[config.mk]
export PLATFORM = asap7
export DESIGN_NAME = video_pattern_ref
export DESIGN_NICKNAME = d
export VERILOG_FILES = /design/src/rtl/video_pkg.sv /design/src/rtl/video_pattern_ref.sv
export SDC_FILE = /design/constraint.sdc
export NUM_CORES = 1
export LEC_CHECK = 0
export ABC_AREA = 0
export BUFFER_PORTS_ARGS = -buffer_cell BUFx2_ASAP7_75t_R
export CAP_MARGIN = 20
export CORE_AREA = 2 2 6.1 6.3
export CORNER = TC
export DETAILED_ROUTE_END_ITERATION = 8
export DIE_AREA = 0 0 8.1 8.3
export SYNTH_ARGS = -nofsm -noshare
export SYNTH_HDL_FRONTEND = slang
export SYNTH_SLANG_ARGS = --single-unit
[constraint.sdc]
# times in ps, capacitances in fF
create_clock -name vclk -period 201
set_input_delay 30.15 -clock vclk [all_inputs]
set_output_delay 30.15 -clock vclk [all_outputs]
set_load 0.5 [all_outputs]
[src/rtl/video_pkg.sv]
// Shared types and constants for the video colour-bar pattern checker.
package video_pkg;

    typedef logic [23:0] pixel_t;

    localparam pixel_t COLOR_Q1 = 24'h00CC00;
    localparam pixel_t COLOR_Q2 = 24'h00CCCC;
    localparam pixel_t COLOR_Q3 = 24'hFF9A26;
    localparam pixel_t COLOR_Q4 = 24'h9D26FF;

    localparam int DEFAULT_WIDTH      = 800;
    localparam int DEFAULT_HEIGHT     = 600;
    localparam int DEFAULT_FRAME_RATE = 72;

endpackage

[src/rtl/video_pattern_ref.sv]
// Expected pixel colour for a raster position: quadrant select from x[6]/y[5],
// inverted while phase is 0.
module video_pattern_ref
    import video_pkg::*;
(
    input  logic [9:0] x,
    input  logic [9:0] y,
    input  logic       phase,
    output pixel_t     color
);

    pixel_t base;

    always_comb begin
        base = COLOR_Q1;
        case ({y[5], x[6]})
            2'b00: base = COLOR_Q1;
            2'b01: base = COLOR_Q2;
            2'b10: base = COLOR_Q3;
            2'b11: base = COLOR_Q4;
            default: base = COLOR_Q1;
        endcase
    end

    assign color = phase ? base : ~base;

    // Only the quadrant bits select the colour.
    logic unused_bits;
    assign unused_bits = ^{x[9:7], x[5:0], y[9:6], y[4:0]};

endmodule

[asap7_excerpts/config.mk]
# Excerpt of asap7/config.mk
# The design's config.mk overrides what is set with ?=.
export DONT_USE_CELLS          = *x1p*_ASAP7* *xp*_ASAP7*
export DONT_USE_CELLS          += SDF* ICG*
export IO_PLACER_H             ?= M4
export IO_PLACER_V             ?= M5
export MIN_ROUTING_LAYER       ?= M2
export MIN_CLK_ROUTING_LAYER   ?= M4
export MAX_ROUTING_LAYER       ?= M7
[asap7_excerpts/tech.lef]
# Excerpt of asap7/lef/asap7_tech_1x_201209.lef
LAYER M1
  TYPE ROUTING ;
  DIRECTION VERTICAL ;
  PITCH 0.036 ;
  WIDTH 0.018 ;
END M1
LAYER M2
  TYPE ROUTING ;
  DIRECTION HORIZONTAL ;
  WIDTH 0.018 ;
  PITCH 0.045 0.036 ;
END M2
LAYER M3
  TYPE ROUTING ;
  DIRECTION VERTICAL ;
  PITCH 0.036 ;
  WIDTH 0.018 ;
END M3
LAYER M4
  TYPE ROUTING ;
  DIRECTION HORIZONTAL ;
  PITCH 0.048 ;
  WIDTH 0.024 ;
END M4
LAYER M5
  TYPE ROUTING ;
  DIRECTION VERTICAL ;
  PITCH 0.048 ;
  WIDTH 0.024 ;
END M5
LAYER M6
  TYPE ROUTING ;
  DIRECTION HORIZONTAL ;
  PITCH 0.064 ;
  WIDTH 0.032 ;
END M6
LAYER M7
  TYPE ROUTING ;
  DIRECTION VERTICAL ;
  PITCH 0.064 ;
  WIDTH 0.032 ;
  TYPE ROUTING ;
  DIRECTION VERTICAL ;
END M7
# Excerpt of asap7/lef/asap7sc7p5t_28_R_1x_220121a.lef
SITE asap7sc7p5t
  CLASS CORE ;
  SIZE 0.054 BY 0.270 ;
END asap7sc7p5t
[asap7_excerpts/setRC.tcl]
# Excerpt of asap7/setRC.tcl
# Resistance in kohm and capacitance in fF, per um of wire. Final timing uses extracted values instead.
set_layer_rc -layer M2 -resistance 4.62311E-02 -capacitance 1.84542E-01
set_layer_rc -layer M3 -resistance 3.63251E-02 -capacitance 1.53955E-01
set_layer_rc -layer M4 -resistance 2.03083E-02 -capacitance 1.89434E-01
set_layer_rc -layer M5 -resistance 1.93005E-02 -capacitance 1.71593E-01
set_layer_rc -layer M6 -resistance 1.18619E-02 -capacitance 1.76146E-01
set_layer_rc -layer M7 -resistance 1.25311E-02 -capacitance 1.47030E-01
set_wire_rc -signal -resistance 3.23151E-02 -capacitance 1.73323E-01
set_wire_rc -clock -resistance 5.13971E-02 -capacitance 1.44549E-01
[asap7_excerpts/cells.lib]
/* Excerpt of the cell library that the flow read, with its values unchanged. Cells: for some kinds
   of gate, the type with the most instances after synthesis of run 1. It also covers part of the
   worst setup path after layout of run 1. Some of that path's arcs have their delay table, in full.
   Of an arc's conditions, only those that set its delay on the path are kept. All files have the
   units and conditions of the first. Other cells, attributes and tables are omitted. */
/* asap7/lib/NLDM/asap7sc7p5t_INVBUF_RVT_TT_nldm_220122.lib.gz */
library (asap7sc7p5t_INVBUF_RVT_TT_nldm_211120) {
  delay_model : table_lookup;
  capacitive_load_unit (1,ff);
  leakage_power_unit : "1pW";
  time_unit : "1ps";
  voltage_unit : "1V";
  input_threshold_pct_fall : 50;
  input_threshold_pct_rise : 50;
  nom_temperature : 25;
  nom_voltage : 0.7;
  output_threshold_pct_fall : 50;
  output_threshold_pct_rise : 50;
  slew_lower_threshold_pct_fall : 10;
  slew_lower_threshold_pct_rise : 10;
  slew_upper_threshold_pct_fall : 90;
  slew_upper_threshold_pct_rise : 90;
  operating_conditions (PVT_0P7V_25C) {
    process : 1;
    temperature : 25;
    voltage : 0.7;
  }
  lu_table_template (delay_template_7x7_x1) {
    variable_1 : input_net_transition;
    variable_2 : total_output_net_capacitance;
  }
  cell (BUFx2_ASAP7_75t_R) {
    area : 0.0729;
    leakage_power () {
      value : 136.426;
    }
    pin (Y) {
      direction : output;
      function : "A";
    }
    pin (A) {
      direction : input;
      capacitance : 0.534279;
      rise_capacitance : 0.534279;
      fall_capacitance : 0.53423;
    }
  }
  cell (INVx1_ASAP7_75t_R) {
    area : 0.04374;
    pin (Y) {
      direction : output;
      function : "!A";
      timing () {
        related_pin : "A";
        timing_sense : negative_unate;
        timing_type : combinational;
        cell_fall (delay_template_7x7_x1) {
          index_1 ("5, 10, 20, 40, 80, 160, 320");
          index_2 ("0.72, 1.44, 2.88, 5.76, 11.52, 23.04, 46.08");
          values ( \
            "6.00518, 8.39622, 13.0781, 22.4237, 41.1426, 78.379, 153.031", \
            "7.71302, 10.1596, 14.8368, 24.1492, 42.761, 80.0613, 154.617", \
            "10.1061, 13.3743, 18.4017, 27.697, 46.399, 83.5346, 158.105", \
            "13.269, 17.8226, 24.5832, 35.049, 53.655, 90.7296, 165.181", \
            "17.3575, 23.7179, 33.1966, 47.1425, 68.0362, 105.158, 179.514", \
            "22.5185, 31.2389, 44.3655, 63.7283, 92.1292, 134.491, 208.906", \
            "28.6074, 40.4989, 58.5851, 85.3283, 124.678, 182.428, 267.697" \
          );
        }
      }
    }
    pin (A) {
      direction : input;
      capacitance : 0.619928;
      rise_capacitance : 0.619928;
      fall_capacitance : 0.619647;
    }
  }
  cell (INVx5_ASAP7_75t_R) {
    area : 0.10206;
    leakage_power () {
      value : 255.794;
    }
    pin (Y) {
      direction : output;
      function : "!A";
    }
    pin (A) {
      direction : input;
      capacitance : 2.90749;
      rise_capacitance : 2.90695;
      fall_capacitance : 2.90749;
    }
  }
}
/* asap7/lib/NLDM/asap7sc7p5t_SIMPLE_RVT_TT_nldm_211120.lib.gz */
library (asap7sc7p5t_SIMPLE_RVT_TT_nldm_211120) {
  lu_table_template (delay_template_7x7_x1) {
    variable_1 : input_net_transition;
    variable_2 : total_output_net_capacitance;
  }
  cell (NAND2x1_ASAP7_75t_R) {
    area : 0.08748;
    leakage_power () {
      value : 91.2355;
    }
    pin (Y) {
      direction : output;
      function : "(!A) + (!B)";
      timing () {
        related_pin : "B";
        timing_sense : negative_unate;
        timing_type : combinational;
        cell_rise (delay_template_7x7_x1) {
          index_1 ("5, 10, 20, 40, 80, 160, 320");
          index_2 ("0.72, 1.44, 2.88, 5.76, 11.52, 23.04, 46.08");
          values ( \
            "8.419, 11.4826, 17.3441, 28.825, 51.5979, 97.0323, 187.847", \
            "10.162, 13.1686, 19.0423, 30.5922, 53.3917, 98.8044, 189.635", \
            "13.3084, 16.7799, 22.6515, 34.1504, 57.0868, 102.469, 193.251", \
            "17.7759, 22.5123, 29.8862, 41.8162, 64.6018, 110.272, 200.694", \
            "24.1527, 30.6965, 40.686, 55.8825, 79.3889, 124.63, 215.237", \
            "33.4962, 42.2914, 56.0224, 77.1194, 108.249, 155.287, 246.146", \
            "47.5216, 58.9688, 78.0247, 106.629, 149.89, 212.137, 307.112" \
          );
        }
      }
    }
    pin (A) {
      direction : input;
      capacitance : 0.990183;
      rise_capacitance : 0.990183;
      fall_capacitance : 0.953971;
    }
    pin (B) {
      direction : input;
      capacitance : 0.990331;
      rise_capacitance : 0.988843;
      fall_capacitance : 0.990331;
    }
  }
  cell (NOR2x1_ASAP7_75t_R) {
    area : 0.08748;
    leakage_power () {
      value : 82.0628;
    }
    pin (Y) {
      direction : output;
      function : "(!A * !B)";
    }
    pin (A) {
      direction : input;
      capacitance : 1.00136;
      rise_capacitance : 0.963743;
      fall_capacitance : 1.00136;
    }
    pin (B) {
      direction : input;
      capacitance : 1.01718;
      rise_capacitance : 1.01718;
      fall_capacitance : 1.01471;
    }
  }
  cell (XNOR2x2_ASAP7_75t_R) {
    area : 0.16038;
    leakage_power () {
      value : 236.537;
    }
    pin (Y) {
      direction : output;
      function : "(A * B) + (!A * !B)";
      timing () {
        related_pin : "B";
        timing_sense : negative_unate;
        timing_type : combinational;
        when : "!A";
        cell_fall (delay_template_7x7_x1) {
          index_1 ("5, 10, 20, 40, 80, 160, 320");
          index_2 ("1.44, 2.88, 5.76, 11.52, 23.04, 46.08, 92.16");
          values ( \
            "34.1295, 37.7838, 43.7251, 54.0229, 73.1925, 110.789, 185.707", \
            "35.6131, 39.2336, 45.1802, 55.4651, 74.6497, 112.252, 187.178", \
            "38.2382, 41.883, 47.8217, 58.1077, 77.2829, 114.908, 189.825", \
            "42.1618, 45.8018, 51.7357, 62.0223, 81.1895, 118.785, 193.701", \
            "47.7911, 51.4048, 57.3205, 67.564, 86.7248, 124.338, 199.27", \
            "55.7011, 59.3283, 65.2642, 75.5284, 94.6766, 132.29, 207.137", \
            "66.5066, 70.1011, 76.0546, 86.3914, 105.582, 143.169, 218.006" \
          );
        }
      }
    }
    pin (A) {
      direction : input;
      capacitance : 0.972655;
      rise_capacitance : 0.968393;
      fall_capacitance : 0.972655;
    }
    pin (B) {
      direction : input;
      capacitance : 0.940348;
      rise_capacitance : 0.940348;
      fall_capacitance : 0.83577;
    }
  }
}
* Cells and area after synthesis of run 1, for the excerpt's cell types
** Instances and area
- BUFx2 :: count 15, area of all instances 1.094 sq um
- XNOR2x2 :: count 4, area of all instances 0.642 sq um
- NAND2x1 :: count 2, area of all instances 0.175 sq um
- INVx5 :: count 1, area of all instances 0.102 sq um
- NOR2x1 :: count 1, area of all instances 0.087 sq um
- INVx1 :: count 1, area of all instances 0.044 sq um
- types not in the excerpt (4) :: count 4, area of all instances 0.481 sq um
- all cells :: count 28, area of all instances 2.624 sq um

* Cell delays on the worst setup path of the routed design of run 1
Loads are pin plus wire capacitance. Wire resistance can move a delay away from a plain table lookup.
** Start of the path
- Kind :: input -> output
- Input arrival :: 30.2 ps
** Arc by arc
- BUFx2 :: pins A -> Y, transitions rise -> rise, wire delay to the input 0.0 ps, input transition 0.2 ps, fanout 4, output load 3.94 fF, cell delay 20.9 ps, output arrival 51.1 ps
- INVx1 :: pins A -> Y, transitions rise -> fall, wire delay to the input 0.2 ps, input transition 21.7 ps, fanout 1, output load 1.04 fF, cell delay 11.9 ps, output arrival 63.2 ps
- NAND2x1 :: pins B -> Y, transitions fall -> rise, wire delay to the input 0.0 ps, input transition 12.5 ps, fanout 2, output load 2.12 fF, cell delay 16.7 ps, output arrival 79.9 ps
- XNOR2x2 :: pins B -> Y, transitions rise -> fall, wire delay to the input 0.3 ps, input transition 26.5 ps, fanout 4, output load 2.31 fF, cell delay 41.7 ps, output arrival 121.9 ps
- BUFx2 :: pins A -> Y, transitions fall -> fall, wire delay to the input 0.1 ps, input transition 15.2 ps, fanout 1, output load 0.84 fF, cell delay 20.8 ps, output arrival 142.8 ps
** End of the path
- Data arrival time :: 142.9 ps
- Required time :: 170.9 ps
- Setup slack :: 28.0 ps

==> implementation parameters, run 1 <==
Parameter                              Value

Setup path
  Most prevalent standard cell on the critical path    BUFx2_ASAP7_75t_R
  Worst endpoint required time    171 ps
  Crit start category    input pin
  Critical path type    in -> out
  Cell Chain, Critical Path    BUFx2 -> INVx1 -> NAND2x1 -> XNOR2x2 -> BUFx2
  Critical-path cell with the highest stage delay    XNOR2x2_ASAP7_75t_R
  Maximum fanout encountered on the critical timing path    4
  Max incr delay on CP    42 ps
  Arrival time worst endpoint    143 ps
  Count of buffer and inverter cells on the critical path    3
  Worst Setup End Kind    output port
  Gate family responsible for the most delay along the worst path    buffers and inverters

Detailed routing
  Post-Route WL    92 um
  Routed Antenna Nets    0
  Number of violations reported at the end of detailed-routing iteration 0    5
  Via count normalized by instance count    3.11
  DR WL/cell    1.31 um
  Number of remaining DRC errors    0
  Length of the first detailed-routing pass in iterations    2
  Via total after detailed routing    ~220

CTS
  Number of hold buffers added after CTS    0
  Post-CTS Setup Repair Bufs    0
  # resized after CTS    0

Global route
  Most crowded layer after global routing    M2
  Remaining global-route overflow    0
  Largest net degree at the start of global routing    9
  M4 demand-to-capacity share in global routing    1.32%
  Via count of the first global-routing pass    214
  M3 Usage GRT    2.74%
  Global-route wire length before repair    roughly 130 um
  GR Layer Usage M2    2.94%
  GRT Overall Usage    under 10%

Synthesis
  Mean post-synth cell area    0.0937 sq um
  Mapped Cells    28
  Count of unique library cells instantiated by Yosys    10
  Net count after synthesis    49
  Synth warn    1
  Post-synthesis instance area    2.62 sq um
  Sequential cell area fraction in the yosys report    0%

Die
  Y dimension of the die    8.30 um
  Initial core utilization    16.2%
  Die Width    just over 8 um
  Total number of placement rows    15
  # IOs    between 40 and 50
  Floorplan die area    67.2 sq um
  Placeable Area    ~16 sq um

Placed design
  Placer congestion estimate    0.480
  DP HPWL    91.1 um
  Placed instance count    70
  # port buffers    27

Final layout
  Final std cells w/o fill    70
  Number of flip-flops and latches    0
  Layout filler cell count    95
  Number of clock buffers in the layout    0
  Ratio of cells with drive above 1 in the final layout    around 88%
  Final net count    63
  Area added between synthesis and finish    66.7%
  Sequential cell area    0 sq um
  Antenna Cells    0

Timing
  Max Clk Rate    roughly 5800 MHz
  Unrepaired setup endpoints after global routing    no
  Final count of hold timing violations    0
  Final Cycle Share    a little under nine tenths
  Max Slew Vio Count    0
  Slew at the pin with the worst max-slew slack    46.0 ps
  Post-route minimum period    about 170 ps
  Max transition margin    85.6%
  Final hold slack    114 ps
  Final number of setup-violating endpoints    0
  Post-Route Setup TNS    0 ps

Power and ir drop
  Pwr per Cell Area    around 6600 nW/um^2
  Leakage power total    around 0.0030 uW
  Maximum vdd ir drop    between 600 and 700 uV

Worst hold path
  Tightest Hold Check Type    in -> out

Run
  Number of maximum-capacitance constraint violations    0

Outcome
  Result of the run    finished clean
-- path summary, 6_finish.rpt --
| path | start | end | cells after the start |
|---|---|---|---|
| worst max-delay path | x[6] | color[17] | 5 |
| worst min-delay path | phase | color[8] | 3 |
-- per-stage QoR --
step | total power (uW) | setup WS [ps] | utilization (%) | instance area, sq um
5_1_grt | 30.9 | 23.1 | 27.0 | 4.37
4_1_cts | 30.0 | 26.8 | 27.0 | 4.37
3_3_place_gp | 29.7 | 27.9 | 27.0 | 4.37
6_report | 28.7 | 28.0 | 27.0 | 4.37
2_1_floorplan | 19.1 | 61.1 | - | 2.62
3_5_place_dp | 30.0 | 26.8 | 27.0 | 4.37
-- cell type report --
type,instances,area (sq um),share of cell area [%]
inverters,4,0.292,6.67
repair buffers,27,1.97,45.0
multi-input cells,9,1.24,28.3
well taps,30,0.875,20.0
-- where the power goes --
| part | internal (uW) | total (uW) | switching (uW) |
|---|---|---|---|
| clock network | 0 | 0 | 0 |
| logic | 17.1 | 28.7 | 11.6 |
| registers | 0 | 0 | 0 |
-- cell families (layout without fill, tap and decap cells) --
logic type | Yosys count | in the layout | share of synthesized area, %
AND/OR/NAND/NOR | 3 | 3 | 10.0
buffers and inverters | 19 | 31 | 52.8
XOR/XNOR | 6 | 6 | 37.2
-- cell usage in the layout, fill, tap and decap left out --
cell type            instances
XNOR2x2_ASAP7_75t_R          4
BUFx2_ASAP7_75t_R           27
INVx2_ASAP7_75t_R            1
INVx4_ASAP7_75t_R            1
NAND2x1_ASAP7_75t_R          2
INVx5_ASAP7_75t_R            1
NOR2x1_ASAP7_75t_R           1
XOR2x2_ASAP7_75t_R           1
INVx1_ASAP7_75t_R            1
XNOR2x1_ASAP7_75t_R          1
-- per-layer routing --
metal  wire length [um]  vias to the layer above  part of all wire (%)
M7                    0                        -                     0
M6                    0                        0                     0
M5                    8                        0                   8.7
M4                   18                       11                    20
M3                   33                       27                    36
M2                   31                       93                    34
M1                    -                       87                     -
-- cells in the mapped netlist --
master               number  area, sq um
BUFx2_ASAP7_75t_R        15         1.09
XNOR2x2_ASAP7_75t_R       4        0.642
NAND2x1_ASAP7_75t_R       2        0.175
INVx1_ASAP7_75t_R         1       0.0437
INVx2_ASAP7_75t_R         1       0.0583
INVx4_ASAP7_75t_R         1       0.0875
INVx5_ASAP7_75t_R         1        0.102
NOR2x1_ASAP7_75t_R        1       0.0875
XNOR2x1_ASAP7_75t_R       1        0.175
XOR2x2_ASAP7_75t_R        1        0.160
Power figures use the tool's default switching activity.
==> inputs of run 2 (changes only) <==
Settings changed: BUFFER_PORTS_ARGS -buffer_cell BUFx2_ASAP7_75t_R to -buffer_cell BUFx3_ASAP7_75t_R.
==> implementation parameters, run 2 (synthesized netlist as in run 1, its figures left out) <==
Parameter                              Value

Detailed routing
  DR WL/cell    1.33 um (+1.1%)
  Number of remaining DRC errors    0 (unchanged)
  Routed Antenna Nets    0 (unchanged)
  DRT M2 WL    32 um (+3.2%)
  Via total after detailed routing    216 (-0.92%)
  M4 Routed Length    16 um (-11%)
  Highest routed layer    M5
  Post-Route WL    93 um (+1.1%)
  Length of routed M3 wiring    35 um (+6.1%)
  Number of violations reported at the end of detailed-routing iteration 0    1 (-4)
  Length of the first detailed-routing pass in iterations    2 (unchanged)
  Via count normalized by instance count    3.09 (-0.92%)

Final layout
  Most common cell after layout, fill and taps aside    BUFx3_ASAP7_75t_R
  Number of flip-flops and latches    0 (unchanged)
  Most frequent cells in the layout    BUFx3_ASAP7_75t_R, XNOR2x2_ASAP7_75t_R, NAND2x1_ASAP7_75t_R
  Sequential cell area    0 sq um (unchanged)
  Antenna Cells    0 (unchanged)
  Layout filler cell count    86 (-9.5%)
  Final net count    63 (unchanged)
  Ratio of cells with drive above 1 in the final layout    87.5% (unchanged)
  Area added between synthesis and finish    81.7%
  Number of clock buffers in the layout    0 (unchanged)

Timing
  Final count of hold timing violations    0 (unchanged)
  Post-Route Setup TNS    0 ps (unchanged)
  Max Slew Vio Count    0 (unchanged)
  Final number of setup-violating endpoints    0 (unchanged)
  Final hold slack    107 ps (-7.14 ps)
  Final Cycle Share    83.5% (-2.5 points)
  Post-route minimum period    168 ps (-5.11 ps)
  Unrepaired setup endpoints after global routing    no
  Slew at the pin with the worst max-slew slack    48.2 ps (+2.18 ps)
  Max transition margin    84.9% (-0.68 points)
  Max Clk Rate    5960 MHz (+3.0%)

Setup path
  Arrival time worst endpoint    138 ps (-5 ps)
  Worst Setup End Kind    output port
  Critical-path cell with the highest stage delay    XNOR2x2_ASAP7_75t_R
  Critical path type    in -> out
  Worst endpoint required time    171 ps (about the same)
  Max incr delay on CP    43 ps (about the same)
  Maximum fanout encountered on the critical timing path    4 (unchanged)
  Cell Chain, Critical Path    BUFx3 -> INVx1 -> NAND2x1 -> XNOR2x2 -> BUFx3
  Crit start category    input pin
  Most prevalent standard cell on the critical path    BUFx3_ASAP7_75t_R

Die
  Total number of placement rows    15 (unchanged)
  Y dimension of the die    8.30 um (unchanged)
  # IOs    45 (unchanged)
  Die Width    8.10 um (unchanged)
  Floorplan die area    67.2 sq um (unchanged)
  Placeable Area    16.2 sq um (unchanged)
  Initial core utilization    16.2% (unchanged)

CTS
  Post-CTS Setup Repair Bufs    0 (unchanged)
  Number of hold buffers added after CTS    0 (unchanged)
  # resized after CTS    0 (unchanged)

Global route
  GRT Overall Usage    1.50% (-0.011 points)
  Remaining global-route overflow    0 (unchanged)
  Global-route wire length before repair    130 um (unchanged)
  Via count of the first global-routing pass    211 (-1.4%)
  Largest net degree at the start of global routing    9 (unchanged)

Worst hold path
  Worst Hold Depth    3 (unchanged)
  Hold worst-path end    color[8]
  Tightest Hold Check Type    in -> out
  Startpoint of the tightest hold check path    phase

Power and ir drop
  Leakage power total    0.00394 uW (+31%)
  Flop pwr share    0% (unchanged)
  Maximum vdd ir drop    866 uV (+41%)
  Overall power of the completed layout    34.9 uW (+22%)
  Combinational fraction of design power    100.0% (about the same)
  Switch Pwr    12.2 uW (+4.7%)
  Pwr per Cell Area    7320 nW/um^2 (+12%)
  Internal power summed over all cells    22.7 uW (+33%)
  Share of total power in the clock network    0% (unchanged)
  Switching Fraction    34.9% (-5.6 points)

Run
  Number of maximum-capacitance constraint violations    0 (unchanged)

Outcome
  Result of the run    finished clean

Placed design
  Placer congestion estimate    0.471 (-1.9%)
  # port buffers    27 (unchanged)
## run 2: cell count changes in the layout (fill, tap and decap cells not counted)
cell,before,now
BUFx3_ASAP7_75t_R,0,27
BUFx2_ASAP7_75t_R,27,0
## run 2: stage by stage
step,area (sq um),utilization [%],worst slack [ps],instances
after floorplan,2.62,-,61.1,28
after global placement,4.77,29.5,33.9,70
after detailed placement,4.77,29.5,32.9,70
after CTS,4.77,29.5,32.8,70
after global routing,4.77,29.5,29.8,70
final,4.77,29.5,33.1,70
## run 2: layer usage
metal	vias to the layer above	GRT usage, %
M1	87	-
M2	91	2.78
M3	27	2.92
M4	11	1.08
M5	0	0.560
M6	0	0
M7	-	0
## run 2: worst max-delay path, delay by kind of cell
kind | cells | cell delay, ps
xor gates and xnor gates | 1 | 43
and+or+nand+nor | 1 | 16
buffers and inverters | 3 | 48
## run 2: worst max-delay path by stage
stage	from	end	slack [ps]	cells past startpoint
2_1_floorplan	x[6]	color[17]	61	4
4_1_cts	x[6]	color[17]	33	5
5_1_grt	x[6]	color[12]	30	5
3_5_place_dp	x[6]	color[17]	33	5
3_3_place_gp	x[6]	color[21]	34	5
6_report	x[6]	color[17]	33	5
## run 2: final cells by class
class	instances	area [sq um]	share of cell area (%)
inverter	4	0.292	6.12
multi-input combinational	9	1.24	26.0
timing repair buffer	27	2.36	49.5
tap	30	0.875	18.3
## run 2: power groups by stage
| stage | combinational (uW) | sequential, uW | clock, uW |
|---|---|---|---|
| global route | 37.0 | 0 | 0 |
| global placement | 35.9 | 0 | 0 |
| finish | 34.9 | 0 | 0 |
| floorplan | 19.1 | 0 | 0 |
| detailed placement | 36.2 | 0 | 0 |
| CTS | 36.2 | 0 | 0 |
